===== src/rtl/branch_sequencer.sv =====
// Bracket-branch sequencer: forward-scans instruction memory for the matching
// CBB (SKIP), or reloads the PC from a two-byte loop-cache entry (RESTORE).
module branch_sequencer #(
   parameter int PC_W    = 16,
   parameter int DEPTH_W = 8
) (
   input  logic            clock,
   input  logic            reset_n,
   input  logic            start,
   input  logic            mode,
   input  logic [PC_W-1:0] pc_in,
   input  logic [PC_W-1:0] cache_addr,
   output logic [PC_W-1:0] fetch_addr,
   input  logic [3:0]      instr,
   output logic [PC_W-1:0] mem_addr,
   input  logic [7:0]      mem_rdata,
   output logic            loader_select,
   output logic            busy,
   output logic            done,
   output logic            error,
   output logic            pc_write,
   output logic [PC_W-1:0] pc_next
);

   // instruction opcodes
   localparam logic [3:0] OP_NOP = 4'd0;
   localparam logic [3:0] OP_INC = 4'd1;
   localparam logic [3:0] OP_DEC = 4'd2;
   localparam logic [3:0] OP_MVR = 4'd3;
   localparam logic [3:0] OP_MVL = 4'd4;
   localparam logic [3:0] OP_OUT = 4'd5;
   localparam logic [3:0] OP_IN  = 4'd6;
   localparam logic [3:0] OP_CBF = 4'd7;
   localparam logic [3:0] OP_CBB = 4'd8;

   localparam logic [2:0] S_IDLE    = 3'd0;
   localparam logic [2:0] S_SKIP    = 3'd1;
   localparam logic [2:0] S_LOAD_LO = 3'd2;
   localparam logic [2:0] S_LOAD_HI = 3'd3;
   localparam logic [2:0] S_COMMIT  = 3'd4;

   localparam logic [PC_W-1:0]    PC_ONE    = PC_W'(1);
   localparam logic [DEPTH_W-1:0] DEPTH_ONE = DEPTH_W'(1);

   logic [2:0]         state;
   logic [PC_W-1:0]    scan_pc;
   logic [DEPTH_W-1:0] depth;
   logic [PC_W-1:0]    cache_q;
   logic [7:0]         lo_q;
   logic [7:0]         hi_q;

   logic is_cbf;
   logic is_cbb;
   logic close_hit;
   logic skip_err;

   always_comb begin
      is_cbf    = (instr == OP_CBF);
      is_cbb    = (instr == OP_CBB);
      close_hit = is_cbb && (depth == '0);
      // any step that would advance scan_pc past all-ones, or nest too deep, faults
      skip_err  = !close_hit && ((&scan_pc) || (is_cbf && (&depth)));
   end

   always_comb begin
      busy          = 1'b0;
      done          = 1'b0;
      error         = 1'b0;
      pc_write      = 1'b0;
      pc_next       = '0;
      fetch_addr    = '0;
      mem_addr      = '0;
      loader_select = 1'b0;
      case (state)
         S_SKIP: begin
            busy       = 1'b1;
            fetch_addr = scan_pc;
            if (close_hit) begin
               done     = 1'b1;
               pc_write = 1'b1;
               pc_next  = scan_pc + PC_ONE;
            end else if (skip_err) begin
               done  = 1'b1;
               error = 1'b1;
            end
         end
         S_LOAD_LO: begin
            busy     = 1'b1;
            mem_addr = cache_q;
         end
         S_LOAD_HI: begin
            busy          = 1'b1;
            mem_addr      = cache_q + PC_ONE;
            loader_select = 1'b1;
         end
         S_COMMIT: begin
            busy     = 1'b1;
            done     = 1'b1;
            pc_write = 1'b1;
            pc_next  = PC_W'({hi_q, lo_q});
         end
         default: ;
      endcase
      // a reset landing on a completion cycle must not leak a write
      if (!reset_n) begin
         done     = 1'b0;
         error    = 1'b0;
         pc_write = 1'b0;
         pc_next  = '0;
      end
   end

   always_ff @(posedge clock) begin
      if (!reset_n) begin
         state   <= S_IDLE;
         scan_pc <= '0;
         depth   <= '0;
         cache_q <= '0;
         lo_q    <= '0;
         hi_q    <= '0;
      end else begin
         case (state)
            S_IDLE: begin
               if (start) begin
                  if (mode) begin
                     cache_q <= cache_addr;
                     state   <= S_LOAD_LO;
                  end else begin
                     scan_pc <= pc_in + PC_ONE;
                     depth   <= '0;
                     state   <= S_SKIP;
                  end
               end
            end
            S_SKIP: begin
               if (close_hit || skip_err) begin
                  state <= S_IDLE;
               end else begin
                  scan_pc <= scan_pc + PC_ONE;
                  if (is_cbf)
                     depth <= depth + DEPTH_ONE;
                  else if (is_cbb)
                     depth <= depth - DEPTH_ONE;
               end
            end
            S_LOAD_LO: begin
               lo_q  <= mem_rdata;
               state <= S_LOAD_HI;
            end
            S_LOAD_HI: begin
               hi_q  <= mem_rdata;
               state <= S_COMMIT;
            end
            default: state <= S_IDLE;
         endcase
      end
   end

endmodule


===== config.mk =====
export PLATFORM = ihp-sg13g2
export DESIGN_NAME = branch_sequencer
export DESIGN_NICKNAME = d
export VERILOG_FILES = /design/src/rtl/branch_sequencer.sv
export SDC_FILE = /design/constraint.sdc
export NUM_CORES = 1
export LEC_CHECK = 0
export ABC_AREA = 1
export ABC_CLOCK_PERIOD_IN_PS = 3530
export BUFFER_PORTS_ARGS = -buffer_cell sg13g2_buf_2
export CELL_PAD_IN_SITES_DETAIL_PLACEMENT = 0
export CELL_PAD_IN_SITES_GLOBAL_PLACEMENT = 1
export CORE_MARGIN = 20
export CORE_UTILIZATION = 45
export CTS_CLUSTER_SIZE = 4
export DETAILED_ROUTE_END_ITERATION = 10
export PLACE_DENSITY = 0.95
export SKIP_CTS_REPAIR_TIMING = 1
export SYNTH_ARGS = -nofsm -noshare
export SYNTH_HDL_FRONTEND = slang
export SYNTH_SLANG_ARGS = --single-unit

===== constraint.sdc =====
create_clock -name clock -period 3.53 [get_ports clock]
set_input_delay 0.706 -clock clock [delete_from_list [all_inputs] [get_ports clock]]
set_output_delay 0.706 -clock clock [all_outputs]
set_load 0.01 [all_outputs]

==> reports/qor.txt <==
Syn. warnings - 1
CTS buffer count - 17
Design Power - 1.91 mW
Worst Path Required - 2820 ps
clk buf depth - 2
vias per std cell - 5.39
first-pass GRT wire length - 27.0 mm
Initial Util - 0.470
Cell Area, Placed - 8900 sq um
chip height - 170 microns
max cap viols - 0
Inst Count DP - 788
die area - 28800 sq um
final cell count without fillers - 810
Hold Crit Depth - 2
Hold WS - 285 ps
simple-gate share of the synthesized area - 0.295
post-synthesis mux area share - 0
flop2flop setup slack - 1190 ps
later-pin clock latency in the skew report - 330 ps
worst setup margin - 520 ps
worst r2r src - scan_pc[0]
Mapped Cells - 621
clk slew on worst S/H paths - 30 ps
Hold Vio Cnt, Final - 0
failing checks - fanout limit
HP Class - reg2reg
# Taps - 0
WL Metal4 - 452 microns
Crit Path Class - reg2out
register area share after synthesis - 0.382
Routed Antenna Nets - 0
FP Rows - 33
CTS tree - built
Worst Setup SP - cache_q[1]
Yosys top cell area share - 0.382
vias in the first global route - 4337
Mean Syn Cell Area - 12.2 sq um
max-slew violations - 0
commonest non-fill, non-tap cell in the layout - nand2_1
Sink Count - 59
Syn-to-layout area delta - 23.0%
hold_sp - lo_q[7]
DR vias - 4364
final setup fails - 0
Setup TNS - 0 ps
port bufs - 100
max-fanout violation count - 1
total congestion overflow - 0
nature of the critical path startpoint - flop
RSZ-0062 raised after global routing - no
worst slew pin tran - 411 ps
post-layout min period - 3010 ps
Layout Utilization - 0.578
largest net degree at the start of global routing - 17
Place WS - 881 ps
initial antenna violation count - 0
WL final - 17.2 mm
share of layout cells above drive strength 1 - 0.157
clk_skew - 5.26 ps
status - finished with violations
CP Capture Point - mem_addr[15]
DRC - 0
max frequency - 0.332 GHz
post-synth top area cell - dfrbpq_1
RR Endpoint - scan_pc[1]
detailed placer's ending HPWL - 14.3 mm
xor/xnor share of the synthesized area - 0.0288
H-tree depth - 4
Initial DRC Count - 238
GPL Wtd Cong - 0.538
clk root buf - buf_4
# IOs - 101
Final Net Count - 855
overall global routing resource usage - 0.0823
routed length per instance - 21.2 microns
commonest non-fill, non-tap cells in the layout - nand2_1 (111), buf_2 (100), inv_1 (88)
synthesized flop and latch total - 59
Die Wd - 170 microns
maximum fanout along the worst path - 3
largest family of logic cells by synthesized area - simple AND/OR/NAND/NOR gates
Worst VDD drop - 2530 uV
Worst setup EP type - output pin
period utilization - 0.853
drt first pass iters - 4
Worst slew margin - 0.836
wire length on Metal2 - 9.24 mm
CP arrival - 2300 ps
total core area - 16100 sq um
Metal3 wire len - 7.46 mm
Yosys cell types - 27
Finished Cell Area - 9320 sq um
Lkg Pwr - 461 nW
cells on worst reg2reg path - 13
cell area after synthesis - 7570 sq um
Power Dens Cells - 206 nW/um^2
leading post-synthesis cells by cell area - dfrbpq_1 (38%), nand2_1 (11%), a21oi_1 (9.9%)
diodes inserted - 0
Compound-Gate Fraction of Synth Area - 0.192
[worst min-delay path by stage]
stage / slack, ps / to
2_1_floorplan: 270 / lo_q[1]
3_3_place_gp: 280 / lo_q[7]
3_5_place_dp: 280 / lo_q[7]
4_1_cts: 290 / lo_q[7]
5_1_grt: 310 / lo_q[5]
6_report: 280 / lo_q[7]
[power by group]
group	switching (mW)	total (mW)	internal, mW
sequential	0.0284	1.02	0.992
clock	0.203	0.549	0.345
combinational	0.212	0.346	0.134
total	0.444	1.91	1.47
[layer usage]
metal   global-route usage  part of all wire
Metal5                   0            0.0010
Metal4                   0             0.026
Metal3               0.130              0.43
Metal2               0.209              0.54
[registers in the layout (all words and copies together), names as in the netlist]
name,cells
scan_pc,16
state,3
depth,8
cache_q,16
lo_q,8
hi_q,8
[critical path, cell delays in order, from the launching register on]
cell	delay, ps
dfrbpq_1	190
nand2_1	100
nor2_1	70
inv_1	60
nor2_1	60
inv_1	60
nor2_1	80
nand2_1	100
nor2_1	100
nand2_1	100
nor2_1	100
nand2_1	100
nor2_1	90
nand2_1	100
nor2_1	120
nand2_1	110
o21ai_1	140
a21oi_1	90
nand2b_1	110
buf_2	100
[synth_stat cells (all sizes together)]
| cell | number |
|---|---|
| inv | 84 |
| nand2 | 115 |
| nand4 | 11 |
| xnor2 | 10 |
| nor2 | 55 |
| nor2b | 22 |
| nand2b | 13 |
| nor3 | 15 |
| nand3b | 3 |
| tiehi | 1 |
| o21ai | 66 |
| a21o | 1 |
| dfrbpq | 59 |
| buf | 33 |
| xor2 | 5 |
| a21oi | 84 |
| and2 | 4 |
| nand3 | 30 |
| nor4 | 3 |
| a22oi | 7 |
[cells by family after synthesis]
kind of cell           after synthesis
AO/OA/AOI/OAI                      158
AND/OR/NAND/NOR                    271
XOR/XNOR                            15
flip-flops                          59
buffers and inverters              117
other                                1
[cell type report]
class / count / area [sq um]
Clock inverter: 5 / 27.2
Clock buffer: 17 / 392
Multi-Input combinational cell: 444 / 3910
Timing Repair Buffer: 142 / 1210
Fill cell: 951 / 6790
Sequential cell: 59 / 2890
Inverter: 84 / 459
Tie cell: 59 / 428
(Power assumes the default switching activity.)
